`src/rtl/cpu_pkg.sv`:
```
// Shared CPU definitions: opcodes, ALU select encoding, sequencer states and
// the control-word layout driven by the control unit.
package cpu_pkg;

  localparam int unsigned IR_W    = 32;
  localparam int unsigned OPC_W   = 5;
  localparam int unsigned ALU_W   = 4;
  localparam int unsigned OPC_LSB = 27;

  typedef logic [OPC_W-1:0] opcode_t;

  localparam opcode_t OP_ADD  = 5'b00000;
  localparam opcode_t OP_SUB  = 5'b00001;
  localparam opcode_t OP_AND  = 5'b00010;
  localparam opcode_t OP_OR   = 5'b00011;
  localparam opcode_t OP_LD   = 5'b00100;
  localparam opcode_t OP_ST   = 5'b00101;
  localparam opcode_t OP_ADDI = 5'b01000;
  localparam opcode_t OP_MUL  = 5'b01110;
  localparam opcode_t OP_DIV  = 5'b01111;
  localparam opcode_t OP_MFHI = 5'b10000;
  localparam opcode_t OP_MFLO = 5'b10001;
  localparam opcode_t OP_NOP  = 5'b11010;
  localparam opcode_t OP_HALT = 5'b11011;

  typedef enum logic [ALU_W-1:0] {
    ALU_ADD = 4'd0,
    ALU_SUB = 4'd1,
    ALU_AND = 4'd2,
    ALU_OR  = 4'd3,
    ALU_MUL = 4'd4,
    ALU_DIV = 4'd5
  } alu_op_e;

  typedef enum logic [3:0] {
    ST_RESET = 4'd0,
    ST_T0    = 4'd1,
    ST_T1    = 4'd2,
    ST_T2    = 4'd3,
    ST_T3    = 4'd4,
    ST_T4    = 4'd5,
    ST_T5    = 4'd6,
    ST_T6    = 4'd7,
    ST_T7    = 4'd8,
    ST_HALT  = 4'd9
  } state_e;

  typedef struct packed {
    logic rtype;
    logic muldiv;
    logic addi;
    logic ld;
    logic st;
    logic mfhi;
    logic mflo;
    logic nop;
    logic halt;
    logic illegal;
  } iclass_t;

  typedef struct packed {
    logic    pco;
    logic    pci;
    logic    incpc;
    logic    iri;
    logic    mari;
    logic    mdri;
    logic    mdro;
    logic    read;
    logic    write;
    logic    yi;
    logic    zi;
    logic    zlowo;
    logic    zhigho;
    logic    hii;
    logic    loi;
    logic    hio;
    logic    loo;
    logic    gra;
    logic    grb;
    logic    grc;
    logic    rin;
    logic    rout;
    logic    bapo;
    logic    cout;
    alu_op_e alu_op;
    logic    run;
  } ctrl_t;

  // ALU function for register-register arithmetic opcodes; everything else adds.
  function automatic alu_op_e alu_sel(input opcode_t opc);
    alu_op_e sel;
    case (opc)
      OP_SUB:  sel = ALU_SUB;
      OP_AND:  sel = ALU_AND;
      OP_OR:   sel = ALU_OR;
      OP_MUL:  sel = ALU_MUL;
      OP_DIV:  sel = ALU_DIV;
      default: sel = ALU_ADD;
    endcase
    return sel;
  endfunction

endpackage

```
`src/rtl/control_unit_if.sv`:
```
// Control-unit <-> datapath bundle: IR feedback and memory handshake in,
// every register/bus/memory strobe out.
interface control_unit_if;
  import cpu_pkg::*;

  logic [IR_W-1:0]  ir;
  logic             mem_ready;
  logic             pco, pci, incpc, iri;
  logic             mari, mdri, mdro, read, write;
  logic             yi, zi, zlowo, zhigho;
  logic             hii, loi, hio, loo;
  logic             gra, grb, grc, rin, rout, bapo, cout;
  logic [ALU_W-1:0] alu_op;
  logic             run;

  modport master (
    input  ir, mem_ready,
    output pco, pci, incpc, iri, mari, mdri, mdro, read, write,
           yi, zi, zlowo, zhigho, hii, loi, hio, loo,
           gra, grb, grc, rin, rout, bapo, cout, alu_op, run
  );

  modport slave (
    output ir, mem_ready,
    input  pco, pci, incpc, iri, mari, mdri, mdro, read, write,
           yi, zi, zlowo, zhigho, hii, loi, hio, loo,
           gra, grb, grc, rin, rout, bapo, cout, alu_op, run
  );

endinterface

```
`src/rtl/instr_decode.sv`:
```
// Opcode to instruction-class flags; exactly one flag is set for any opcode.
module instr_decode
  import cpu_pkg::*;
(
  input  opcode_t opcode,
  output iclass_t iclass
);

  always_comb begin
    iclass = '0;
    case (opcode)
      OP_ADD, OP_SUB, OP_AND, OP_OR: iclass.rtype   = 1'b1;
      OP_MUL, OP_DIV:                iclass.muldiv  = 1'b1;
      OP_ADDI:                       iclass.addi    = 1'b1;
      OP_LD:                         iclass.ld      = 1'b1;
      OP_ST:                         iclass.st      = 1'b1;
      OP_MFHI:                       iclass.mfhi    = 1'b1;
      OP_MFLO:                       iclass.mflo    = 1'b1;
      OP_NOP:                        iclass.nop     = 1'b1;
      OP_HALT:                       iclass.halt    = 1'b1;
      default:                       iclass.illegal = 1'b1;
    endcase
  end

endmodule

```
`src/rtl/control_unit.sv`:
```
// Multi-cycle Moore sequencer: fetch T0-T2, opcode-dependent execute T3-T7,
// sticky HALT on halt/illegal opcode; only clear leaves HALT.
module control_unit
  import cpu_pkg::*;
(
  input  logic           clock,
  input  logic           clear,
  control_unit_if.master bus
);

  state_e  state;
  state_e  state_nxt;
  opcode_t opcode;
  iclass_t ic;
  ctrl_t   ctrl;
  logic    unused_ir;

  assign opcode    = bus.ir[IR_W-1:OPC_LSB];
  assign unused_ir = ^bus.ir[OPC_LSB-1:0];

  instr_decode u_decode (
    .opcode (opcode),
    .iclass (ic)
  );

  // State register: the only storage; clear forces RESET (all strobes low).
  always_ff @(posedge clock or negedge clear) begin
    if (!clear) state <= ST_RESET;
    else        state <= state_nxt;
  end

  // Next state and Moore control word; stalled states keep their strobes.
  always_comb begin
    state_nxt = state;
    ctrl      = '0;
    case (state)
      ST_RESET: state_nxt = ST_T0;
      ST_T0: begin
        ctrl.pco   = 1'b1;
        ctrl.mari  = 1'b1;
        ctrl.incpc = 1'b1;
        ctrl.zi    = 1'b1;
        state_nxt  = ST_T1;
      end
      ST_T1: begin
        ctrl.zlowo = 1'b1;
        ctrl.pci   = 1'b1;
        ctrl.read  = 1'b1;
        ctrl.mdri  = 1'b1;
        if (bus.mem_ready) state_nxt = ST_T2;
      end
      ST_T2: begin
        ctrl.mdro = 1'b1;
        ctrl.iri  = 1'b1;
        state_nxt = ST_T3;
      end
      ST_T3: begin
        if (ic.rtype || ic.muldiv || ic.addi) begin
          ctrl.grb  = 1'b1;
          ctrl.rout = 1'b1;
          ctrl.yi   = 1'b1;
          state_nxt = ST_T4;
        end else if (ic.ld || ic.st) begin
          ctrl.grb  = 1'b1;
          ctrl.bapo = 1'b1;
          ctrl.yi   = 1'b1;
          state_nxt = ST_T4;
        end else if (ic.mfhi) begin
          ctrl.hio  = 1'b1;
          ctrl.gra  = 1'b1;
          ctrl.rin  = 1'b1;
          state_nxt = ST_T0;
        end else if (ic.mflo) begin
          ctrl.loo  = 1'b1;
          ctrl.gra  = 1'b1;
          ctrl.rin  = 1'b1;
          state_nxt = ST_T0;
        end else if (ic.nop) begin
          state_nxt = ST_T0;
        end else begin
          state_nxt = ST_HALT;
        end
      end
      ST_T4: begin
        if (ic.rtype || ic.muldiv) begin
          ctrl.grc    = 1'b1;
          ctrl.rout   = 1'b1;
          ctrl.zi     = 1'b1;
          ctrl.alu_op = alu_sel(opcode);
          state_nxt   = ST_T5;
        end else if (ic.addi || ic.ld || ic.st) begin
          ctrl.cout   = 1'b1;
          ctrl.zi     = 1'b1;
          ctrl.alu_op = ALU_ADD;
          state_nxt   = ST_T5;
        end else begin
          state_nxt = ST_HALT;
        end
      end
      ST_T5: begin
        ctrl.zlowo = 1'b1;
        if (ic.rtype || ic.addi) begin
          ctrl.gra  = 1'b1;
          ctrl.rin  = 1'b1;
          state_nxt = ST_T0;
        end else if (ic.muldiv) begin
          ctrl.loi  = 1'b1;
          state_nxt = ST_T6;
        end else if (ic.ld || ic.st) begin
          ctrl.mari = 1'b1;
          state_nxt = ST_T6;
        end else begin
          ctrl.zlowo = 1'b0;
          state_nxt  = ST_HALT;
        end
      end
      ST_T6: begin
        if (ic.muldiv) begin
          ctrl.zhigho = 1'b1;
          ctrl.hii    = 1'b1;
          state_nxt   = ST_T0;
        end else if (ic.ld) begin
          ctrl.read = 1'b1;
          ctrl.mdri = 1'b1;
          if (bus.mem_ready) state_nxt = ST_T7;
        end else if (ic.st) begin
          ctrl.gra  = 1'b1;
          ctrl.rout = 1'b1;
          ctrl.mdri = 1'b1;
          state_nxt = ST_T7;
        end else begin
          state_nxt = ST_HALT;
        end
      end
      ST_T7: begin
        if (ic.ld) begin
          ctrl.mdro = 1'b1;
          ctrl.gra  = 1'b1;
          ctrl.rin  = 1'b1;
          state_nxt = ST_T0;
        end else if (ic.st) begin
          ctrl.write = 1'b1;
          if (bus.mem_ready) state_nxt = ST_T0;
        end else begin
          state_nxt = ST_HALT;
        end
      end
      ST_HALT: state_nxt = ST_HALT;
      default: state_nxt = ST_HALT;
    endcase
    ctrl.run = (state != ST_RESET) && (state != ST_HALT);
  end

  assign bus.pco    = ctrl.pco;
  assign bus.pci    = ctrl.pci;
  assign bus.incpc  = ctrl.incpc;
  assign bus.iri    = ctrl.iri;
  assign bus.mari   = ctrl.mari;
  assign bus.mdri   = ctrl.mdri;
  assign bus.mdro   = ctrl.mdro;
  assign bus.read   = ctrl.read;
  assign bus.write  = ctrl.write;
  assign bus.yi     = ctrl.yi;
  assign bus.zi     = ctrl.zi;
  assign bus.zlowo  = ctrl.zlowo;
  assign bus.zhigho = ctrl.zhigho;
  assign bus.hii    = ctrl.hii;
  assign bus.loi    = ctrl.loi;
  assign bus.hio    = ctrl.hio;
  assign bus.loo    = ctrl.loo;
  assign bus.gra    = ctrl.gra;
  assign bus.grb    = ctrl.grb;
  assign bus.grc    = ctrl.grc;
  assign bus.rin    = ctrl.rin;
  assign bus.rout   = ctrl.rout;
  assign bus.bapo   = ctrl.bapo;
  assign bus.cout   = ctrl.cout;
  assign bus.alu_op = ALU_W'(ctrl.alu_op);
  assign bus.run    = ctrl.run;

endmodule

```
`src/flat_wrapper.sv`:
```
// flat-port wrapper written by rule: the top's interface ports become plain ports
module control_unit_flat import cpu_pkg::*;
  (clock, clear, bus_ir, bus_mem_ready, bus_pco, bus_pci, bus_incpc, bus_iri, bus_mari, bus_mdri, bus_mdro, bus_read, bus_write, bus_yi, bus_zi, bus_zlowo, bus_zhigho, bus_hii, bus_loi, bus_hio, bus_loo, bus_gra, bus_grb, bus_grc, bus_rin, bus_rout, bus_bapo, bus_cout, bus_alu_op, bus_run);
  control_unit_if bus_i ();
  input  logic clock;
  input  logic clear;
  input wire logic [$bits(bus_i.ir)-1:0] bus_ir;
  input wire logic [$bits(bus_i.mem_ready)-1:0] bus_mem_ready;
  output wire logic [$bits(bus_i.pco)-1:0] bus_pco;
  output wire logic [$bits(bus_i.pci)-1:0] bus_pci;
  output wire logic [$bits(bus_i.incpc)-1:0] bus_incpc;
  output wire logic [$bits(bus_i.iri)-1:0] bus_iri;
  output wire logic [$bits(bus_i.mari)-1:0] bus_mari;
  output wire logic [$bits(bus_i.mdri)-1:0] bus_mdri;
  output wire logic [$bits(bus_i.mdro)-1:0] bus_mdro;
  output wire logic [$bits(bus_i.read)-1:0] bus_read;
  output wire logic [$bits(bus_i.write)-1:0] bus_write;
  output wire logic [$bits(bus_i.yi)-1:0] bus_yi;
  output wire logic [$bits(bus_i.zi)-1:0] bus_zi;
  output wire logic [$bits(bus_i.zlowo)-1:0] bus_zlowo;
  output wire logic [$bits(bus_i.zhigho)-1:0] bus_zhigho;
  output wire logic [$bits(bus_i.hii)-1:0] bus_hii;
  output wire logic [$bits(bus_i.loi)-1:0] bus_loi;
  output wire logic [$bits(bus_i.hio)-1:0] bus_hio;
  output wire logic [$bits(bus_i.loo)-1:0] bus_loo;
  output wire logic [$bits(bus_i.gra)-1:0] bus_gra;
  output wire logic [$bits(bus_i.grb)-1:0] bus_grb;
  output wire logic [$bits(bus_i.grc)-1:0] bus_grc;
  output wire logic [$bits(bus_i.rin)-1:0] bus_rin;
  output wire logic [$bits(bus_i.rout)-1:0] bus_rout;
  output wire logic [$bits(bus_i.bapo)-1:0] bus_bapo;
  output wire logic [$bits(bus_i.cout)-1:0] bus_cout;
  output wire logic [$bits(bus_i.alu_op)-1:0] bus_alu_op;
  output wire logic [$bits(bus_i.run)-1:0] bus_run;
  assign bus_i.ir = bus_ir;
  assign bus_i.mem_ready = bus_mem_ready;
  assign bus_pco = bus_i.pco;
  assign bus_pci = bus_i.pci;
  assign bus_incpc = bus_i.incpc;
  assign bus_iri = bus_i.iri;
  assign bus_mari = bus_i.mari;
  assign bus_mdri = bus_i.mdri;
  assign bus_mdro = bus_i.mdro;
  assign bus_read = bus_i.read;
  assign bus_write = bus_i.write;
  assign bus_yi = bus_i.yi;
  assign bus_zi = bus_i.zi;
  assign bus_zlowo = bus_i.zlowo;
  assign bus_zhigho = bus_i.zhigho;
  assign bus_hii = bus_i.hii;
  assign bus_loi = bus_i.loi;
  assign bus_hio = bus_i.hio;
  assign bus_loo = bus_i.loo;
  assign bus_gra = bus_i.gra;
  assign bus_grb = bus_i.grb;
  assign bus_grc = bus_i.grc;
  assign bus_rin = bus_i.rin;
  assign bus_rout = bus_i.rout;
  assign bus_bapo = bus_i.bapo;
  assign bus_cout = bus_i.cout;
  assign bus_alu_op = bus_i.alu_op;
  assign bus_run = bus_i.run;
  control_unit u_core (.clock(clock), .clear(clear), .bus(bus_i));
endmodule
```
`config.mk`:
```
export PLATFORM = ihp-sg13g2
export DESIGN_NAME = control_unit_flat
export DESIGN_NICKNAME = d
export VERILOG_FILES = /design/src/rtl/cpu_pkg.sv /design/src/rtl/control_unit_if.sv /design/src/rtl/instr_decode.sv /design/src/rtl/control_unit.sv /design/src/flat_wrapper.sv
export SDC_FILE = /design/constraint.sdc
export NUM_CORES = 1
export LEC_CHECK = 0
export BUFFER_PORTS_ARGS = -buffer_cell sg13g2_buf_2
export CELL_PAD_IN_SITES_DETAIL_PLACEMENT = 1
export CELL_PAD_IN_SITES_GLOBAL_PLACEMENT = 1
export CORE_MARGIN = 20
export CORE_UTILIZATION = 29
export CTS_BUF_LIST = sg13g2_buf_8
export CTS_CLUSTER_DIAMETER = 80
export DETAILED_ROUTE_END_ITERATION = 6
export PLACE_DENSITY_LB_ADDON = 0.1
export SYNTH_ARGS = -nofsm -noshare
export SYNTH_HDL_FRONTEND = slang
export SYNTH_SLANG_ARGS = --single-unit
```
`constraint.sdc`:
```
create_clock -name clock -period 1.09 [get_ports clock]
set_input_delay 0.0545 -clock clock [delete_from_list [all_inputs] [get_ports clock]]
set_output_delay 0.0545 -clock clock [all_outputs]
set_load 0.02 [all_outputs]
```
# Word-level counts from Yosys, hierarchy flattened
# Cells that the tools add are included.
# word_totals
word_cells	120
register_bits	4
# op_classes
muxes	83
reduce_logical	13
n_eq_ne	23
# op_table
operator	count
$mux W4	18
$mux W1	46
$pmux W4 S9	1
$eq A4 B3 Y1 const B	4
$eq A5 B4 Y1 const B	3
$eq A5 B5 Y1 const B	3
$pmux W3 S5	1
$pmux W1 S2	6
$eq A5 B2 Y1 const B	2
$eq A5 B3 Y1 const B	2
$mux W5	2
$eq A4 B2 Y1 const B	2
$mux W2	4
$ne A4 B3 Y1 const B	2
$logic_or A1 B1 Y1	6
$mux W3	2
$pmux W1 S3	2
$eq A5 B1 Y1 const B	1
$logic_not A5 Y1	1
$eq A4 B1 Y1 const B	1
$eq A4 B4 Y1 const B	1
$logic_not A4 Y1	1
$ne A4 B4 Y1 const B	1
$pmux W1 S4	1
other kinds (6)	6

# Depth between registers and ports, before layout
# Gate-level depths: netlist of the first run.
# logic_depth
ltp_word	8
mapped_depth	6
ltp_nobuf	5

# By module
# From an unflattened synthesis of the first run, not the netlist that was laid out.
# unflattened
cells_unflattened	128
area_unflattened_um2	1404.3
# by_module_without_submodules
mod	cells_per_inst	area_per_inst_um2	seq_area_each_um2	instances
control_unit	105	1195.6	196.0	1
instr_decode	23	208.7	0.0	1

# Worst setup path after synthesis of the first run
# Ideal clock, no wire load.
# synth_path
kind	reg2reg
from	reg u_core.state[2]
to	reg u_core.state[1]
path_slack_ns	-0.016
arrival_time_ns	0.989
required_ns	0.973
path_buffers	1
setup_ns	0.117
synth_period_minus_slack_ns	1.106
path_stages_with_launch	7
path_cell_list	dfrbpq_1 buf_4 and2_1 nand4_1 o21ai_1 nor2b_2 a21o_1
# synth_between
elab_chain_cells	3
word_cells_on_any_way	14
# synth_lines
element	line_no	text
start: declaration	control_unit.sv:11	state_e state;
start signal: assignment	control_unit.sv:29	else state <= state_nxt;
$eq A4 B4 Y1 (tied with other cells)	control_unit.sv:36	case (state)
$ne A4 B3 Y1 (no source line) or $ne A2 B2 Y1 (tied branches)	n/a	
$reduce_and A3 Y1 (no source line)	n/a	
# Parallel ways exist; a longest one is shown, timed or not.
# A chain may end at the register's enable or synchronous reset.

# Final worst setup path of the first run
# layout_path
from	reg u_core.state[0]
to	reg u_core.state[1]
# The elaborated chain is that of the path after synthesis.

==> metrics, run 1 <==
result of the run complete, no violations; Final GP Congestion 0.550; worst vdd rail ir drop 1640 uV; area share of the largest cell type after synthesis 14.2%; clock tree from TritonCTS done; area inside the core boundary 4410 sq um; Clock Latency Late Sink 0.12 ns; Lkg Pwr 142 nW; final count of negative-setup-slack endpoints 0; synthesized netlist net count 165; Post-Route Skew 0.000154 ns; Max clock buf depth 2; most congested layer reported by global routing Metal2; register ranked first by flip-flop count u_core.state; Max-cap violations 0; CP Class reg2reg; Starting Density 31.3%; Horiz. Die Dim 109 um; TritonCTS Buffers 3; proportion of layout cells with a drive suffix above 1 31.7%; final-layout worst hold slack 0.131 ns; post-detailed-route count of antenna-violating nets 0; Worst Path Arrival 1.05 ns; Final Net Count 223; mean instance size in the synthesized netlist 10.6 sq um; Critical Path Start u_core.state[0]; number of tapcells 0; top-level I/O count 64; Metal3 GRT Util 9.19%; register bit count reported by yosys 4; fraction of synthesized cell area in xor and xnor cells 0%; period utilization 95.7%; mean routed wirelength per cell 24.8 um; count of buffers from port buffering 35; Regs by FF count u_core.state (4); total routed wirelength 4610 um; fraction of the mapped netlist area in compound gates 16.3%; number of instances in the synthesized netlist 130; Reg2Reg Launch Point u_core.state[0]; path category of the worst min-delay check in2async; library cell occupying the most area in the post-synthesis netlist sg13g2_dfrbpq_1; CP max stage cell sg13g2_dfrbpq_1; num rows 17; critical path endpoint u_core.state[1]; delay of the slowest critical-path stage 0.20 ns; via count of the routed design 1,040; Slew Viols, Final 0; antenna diode instance count 0; iteration-0 DRC count of the detailed router 42; FMAX 958 MHz; crit-path max FO 5; pin count of the biggest net entering global routing 9; top area cells in the synthesized netlist sg13g2_dfrbpq_1, sg13g2_nor3_1, sg13g2_nor2_1; max_slew headroom 90.7%; most common cell type on the critical path sg13g2_nor2b_2; setup slack, reg-to-reg 0.05 ns; routed via count divided by cell count 5.59; number of global-route vias before repair 1,155; sequential fraction of the synthesis area 14.2%; max FFs per register 4; Metal2 capacity usage during global routing 12.8%; pin slew with the least headroom to its limit 0.233 ns; GRT Total Usage 5.40%; required time of the critical path 1.09 ns; Clock Tree Root sg13g2_buf_8; number of max-fanout violations in the final report 0; Syn-to-layout area delta 40.3%; number of antenna violations at the first check in global routing 0; vertical die dimension 109 um; Startpoint Class flop; worst reg-to-reg path cell count 5; cell area after synthesis 1380 sq um; number of design rule violations left after detail routing 0; simple-gate area share of the yosys netlist 53.5%; pwr dens 264 nW/um^2; Worst Setup End Kind flop; Sink Count 4; Pre-antenna DRT Iters 4; wire length of the first global-routing pass 7340 um; H-tree depth 1; ordered cell list for the critical path nor2b_2 -> nand4_1 -> o21ai_1 -> nor2b_2 -> a21o_1; Final TNS setup 0 ns; RSZ-0062 raised after global routing true; Global Route Metal4 Usage 0%; clock slew at reported path FFs 0.02 ns; time the final worst path needs with I/O delays and setup 1.04 ns; DPL Wire Length 3900 um; endpoint of the worst-slack reg-to-reg timing path u_core.state[1]; final hold violation count 0; largest family of logic cells by synthesized area simple AND/OR/NAND/NOR gates; Synth warnings 1; fraction of synthesized area in multiplexers 0%; Die Outline Area 11,900 sq um; global route total overflow 0; Netlist cell types 29
-- kinds of logic after synthesis --
group,count (synthesis)
AOI/OAI and AO/OA,22
buffers and inverters,23
DFF,4
other,1
and+or+nand+nor,80
-- report_power, final --
group / total, mW / switching (mW) / internal, mW
sequential: 0.189 / 0 / 0.189
clock: 0.255 / 0.0535 / 0.201
combinational: 0.0692 / 0.0441 / 0.0251
-- worst max-delay path, delay by kind of cell (launching register included) --
| kind | cells | cell delay (ns) |
|---|---|---|
| DFF | 1 | 0.20 |
| AOI/OAI and AO/OA | 2 | 0.23 |
| and+or+nand+nor | 3 | 0.50 |
-- final cells by class --
cell class	count	area, sq um
multi-input cells	102	1040
inverters	10	54.4
tie cells	1	7.26
fillers	369	2470
repair buffers	66	572
flip-flops and latches	4	200
clock buffers	3	70.8
-- layer usage --
| metal | vias to the layer above | wire length (um) |
|---|---|---|
| Metal3 | 0 | 2170 |
| Metal4 | 0 | 0 |
| Metal5 | - | 0 |
| Metal1 | 561 | - |
| Metal2 | 479 | 2440 |
-- worst min path at each step --
stage          start         endpoint  cells after the start
6_report       clear  u_core.state[2]                      1
5_1_grt        clear  u_core.state[2]                      1
4_1_cts        clear  u_core.state[2]                      1
3_5_place_dp   clear  u_core.state[3]                      1
3_3_place_gp   clear  u_core.state[3]                      1
2_1_floorplan  clear  u_core.state[0]                      0
-- timing repair --
action,in CTS,in global routing
setup endpoints to repair,7,20
hold endpoints to repair,0,0
resized for setup,7,12
pin swaps,1,2
cloned,0,0
setup buffers,0,2
hold buffers,0,0
-- synthesized netlist by cell type --
master / n
sg13g2_nand3b_1: 5
sg13g2_a221oi_1: 2
sg13g2_or4_1: 1
sg13g2_nand2b_1: 3
sg13g2_or3_1: 2
sg13g2_or2_1: 3
sg13g2_and2_1: 3
sg13g2_nor3_1: 13
sg13g2_tielo: 1
sg13g2_a22oi_1: 4
sg13g2_buf_1: 7
sg13g2_buf_8: 3
sg13g2_inv_1: 10
sg13g2_a21oi_1: 7
sg13g2_buf_4: 2
sg13g2_nand2_1: 12
sg13g2_o21ai_1: 7
sg13g2_nor2b_1: 7
sg13g2_and3_1: 2
sg13g2_a21o_1: 2
sg13g2_nand3_1: 4
sg13g2_dfrbpq_1: 4
sg13g2_nand4_1: 2
sg13g2_nor2_1: 15
sg13g2_and4_1: 1
sg13g2_nor2_2: 1
sg13g2_nor2b_2: 2
sg13g2_buf_2: 1
sg13g2_nor4_1: 4
-- stage by stage --
step / cells / setup WS, ns / power, mW / area (sq um) / utilization, %
final: 186 / 0.0464 / 0.513 / 1940 / 44.0
after global routing: 186 / -0.0370 / 0.533 / 1940 / 44.0
after CTS: 184 / -0.0320 / 0.514 / 1870 / 42.3
after detailed placement: 181 / 0.0430 / 0.256 / 1750 / 39.8
after global placement: 181 / 0.0474 / 0.256 / 1750 / 39.8
after floorplan: 130 / 0.000737 / 0.239 / 1390 / -
-- cell usage in the layout (no fill, tap or decap) --
| cell type | count |
|---|---|
| sg13g2_a21o_1 | 2 |
| sg13g2_a21oi_1 | 6 |
| sg13g2_a21oi_2 | 1 |
| sg13g2_a221oi_1 | 2 |
| sg13g2_a22oi_1 | 4 |
| sg13g2_and2_1 | 3 |
| sg13g2_and3_1 | 2 |
| sg13g2_and4_1 | 1 |
| sg13g2_buf_1 | 26 |
| sg13g2_buf_2 | 38 |
| sg13g2_buf_4 | 1 |
| sg13g2_buf_8 | 4 |
| sg13g2_dfrbpq_1 | 2 |
| sg13g2_dfrbpq_2 | 2 |
| sg13g2_inv_1 | 10 |
| sg13g2_nand2_1 | 10 |
| sg13g2_nand2_2 | 2 |
| sg13g2_nand2b_1 | 3 |
| sg13g2_nand3_1 | 4 |
| sg13g2_nand3b_1 | 5 |
| sg13g2_nand4_1 | 2 |
| sg13g2_nor2_1 | 14 |
| sg13g2_nor2_2 | 2 |
| sg13g2_nor2b_1 | 6 |
| sg13g2_nor2b_2 | 3 |
| sg13g2_nor3_1 | 9 |
| sg13g2_nor3_2 | 4 |
| sg13g2_nor4_1 | 2 |
| sg13g2_nor4_2 | 2 |
| sg13g2_o21ai_1 | 7 |
| sg13g2_or2_1 | 3 |
| sg13g2_or3_1 | 2 |
| sg13g2_or4_1 | 1 |
| sg13g2_tielo | 1 |
Note: power is estimated with default switching activity, not from simulation.
==> inputs of run 2 (changes only) <==
clock period = 1.1 ns   (was 1.09 ns; I/O delays follow)
==> run 2 against run 1 <==
Sequential cell count unchanged. Total power shrank 0.75%. Final cell count increased by 2.7%. Cell area grew 2.5%. Count of clock-buffer cells in the layout unchanged. Via count rose by 5.9%. First-iteration DRC count grew 33%. Clock power shrank 2%. Routed wire length rose by 1.9%. Utilization grew 1.1 points. Largest power group unchanged.
==> metrics, run 2 (synthesis results as in run 1) <==
RSZ-0062 raised after global routing true; pin count of the biggest net entering global routing 9 (unchanged); Regs by FF count u_core.state (4); Crit path depth 7 (+2); global route total overflow 0 (unchanged); time the final worst path needs with I/O delays and setup 1.06 ns; Post-DP Area 1760 sq um (+0.41%); final instance area 1990 sq um (+2.5%); Die Outline Area 11,900 sq um (unchanged); max_slew headroom 91.1% (+0.40 points); proportion of layout cells with a drive suffix above 1 31.9% (+0.22 points); Max clock buf depth 2 (unchanged); Buf/Inv on CP 2 (+2); Starting Density 31.3% (unchanged); Pre-antenna DRT Iters 4 (unchanged); number of placed instances with taps included 182 (+0.55%); num rows 17 (unchanged); via count of the routed design 1,101 (+5.9%); number of design rule violations left after detail routing 0 (unchanged); Clock Tree Root sg13g2_buf_8; delay of the slowest critical-path stage 0.20 ns (about the same); mean routed wirelength per cell 24.6 um (-0.76%); most frequent standard cell in the layout excluding fill and tap cells sg13g2_buf_2; clock tree from TritonCTS done; Max-cap violations 0 (unchanged); total routed wirelength 4690 um (+1.9%); TritonCTS Buffers 3 (unchanged); Worst Path Arrival 1.01 ns (-0.04 ns); number of max-fanout violations in the final report 0 (unchanged); iteration-0 DRC count of the detailed router 56 (+33%); Final Net Count 228 (+2.2%); top-level I/O count 64 (unchanged); post-detailed-route count of antenna-violating nets 0 (unchanged); ordered cell list for the critical path buf_8 -> nor2b_2 -> a22oi_1 -> nor4_2 -> or2_1 -> nand2b_1 -> buf_2; Syn-to-layout area delta 43.8%; clock slew at reported path FFs 0.02 ns (about the same); result of the run complete, no violations; CP max stage cell sg13g2_dfrbpq_2; register ranked first by flip-flop count u_core.state; number of antenna violations at the first check in global routing 0 (unchanged); Post-Route Skew 0.000128 ns (-0.0000259 ns); pwr dens 256 nW/um^2 (-3.2%); worst vdd rail ir drop 2240 uV (+37%); Startpoint Class flop; count of buffers from port buffering 35 (unchanged); max FFs per register 4 (unchanged); final hold violation count 0 (unchanged); commonest cells after routing, fill and taps aside sg13g2_buf_2, sg13g2_buf_1, sg13g2_nor2_1; Sink Count 4 (unchanged); Slew Viols, Final 0 (unchanged); number of cells in the finished layout apart from fillers 191 (+2.7%); final count of negative-setup-slack endpoints 0 (unchanged); antenna diode instance count 0 (unchanged); GRT Total Usage 5.45% (+0.052 points); Lkg Pwr 140 nW (-1.6%); family with the most delay on the worst path simple AND/OR/NAND/NOR gates; Clock Latency Late Sink 0.12 ns (about the same); path category of the worst min-delay check in2async; crit-path max FO 6 (+1); FMAX 942 MHz; worst reg-to-reg path cell count 7 (+2); Worst Setup End Kind primary output; Final GP Congestion 0.540 (-1.8%); number of tapcells 0 (unchanged); period utilization 96.5%; DPL Wire Length 3840 um (-1.4%); CP Class reg2out; vertical die dimension 109 um (unchanged); wire length of the first global-routing pass 7480 um (+2.0%); Horiz. Die Dim 109 um (unchanged); routed via count divided by cell count 5.76 (+3.1%); post-cts hold buffer count 0 (unchanged); H-tree depth 1 (unchanged); pin slew with the least headroom to its limit 0.223 ns (-0.0101 ns); required time of the critical path 1.04 ns (-0.05 ns); area inside the core boundary 4410 sq um (unchanged); Final TNS setup 0 ns (unchanged); number of global-route vias before repair 1,208 (+4.6%)
run 2: changes by cell type in the layout (fill, tap and decap cells not counted), sizes merged:
cell  previous run  this run
buf             69        74
run 2: report_power, final:
part | switching [mW] | total (mW) | internal, mW
Clock | 0.0500 | 0.249 | 0.199
Combinational | 0.0468 | 0.0722 | 0.0254
Sequential | 0 | 0.187 | 0.187
run 2: what timing repair did:
action,CTS,global route
setup endpoints to repair,8,21
pin swaps,0,6
setup buffers,1,5
hold endpoints to repair,0,0
gates resized for setup,7,13
run 2: final timing paths:
| path | from | end | slack (ns) |
|---|---|---|---|
| min in group clock | bus_mem_ready | u_core.state[3] | 0.15 |
| max in group asynchronous | clear | u_core.state[0] | 0.93 |
| worst max-delay path | u_core.state[1] | bus_gra | 0.04 |
| worst min register to register | u_core.state[2] | u_core.state[0] | 0.37 |
| worst max register to register | u_core.state[1] | u_core.state[2] | 0.04 |
| worst min-delay path | clear | u_core.state[2] | 0.15 |
run 2: worst register-to-register path: cells and delay by family, from the launching register on:
family / cells / stage delay, ns
flip-flops: 1 / 0.20
AND/OR/NAND/NOR: 3 / 0.29
buffers and inverters: 2 / 0.17
AO/OA/AOI/OAI: 2 / 0.27
run 2: through the flow:
stage | hold slack (ns) | power (mW) | utilization (%) | setup WS [ns]
2_1_floorplan | 0.152 | 0.237 | - | 0.00527
3_3_place_gp | 0.253 | 0.254 | 39.9 | 0.0198
3_5_place_dp | 0.252 | 0.256 | 39.9 | 0.00748
4_1_cts | 0.144 | 0.508 | 42.7 | 0.0118
5_1_grt | 0.146 | 0.528 | 45.1 | -0.0362
6_report | 0.145 | 0.509 | 45.1 | 0.0385
run 2: area by class of cell:
| type | instances | area [sq um] |
|---|---|---|
| clock buffers | 3 | 70.8 |
| fillers | 368 | 2420 |
| inverters | 10 | 56.2 |
| multi-input cells | 102 | 1050 |
| flip-flops and latches | 4 | 201 |
| tie cells | 1 | 7.26 |
| repair buffers | 71 | 599 |
run 2: per-layer routing:
metal	up-vias	wire (um)	track usage [%]
Metal1	566	-	-
Metal4	0	89	0
Metal3	22	2240	9.04
Metal2	513	2360	13.3
Metal5	-	0	0
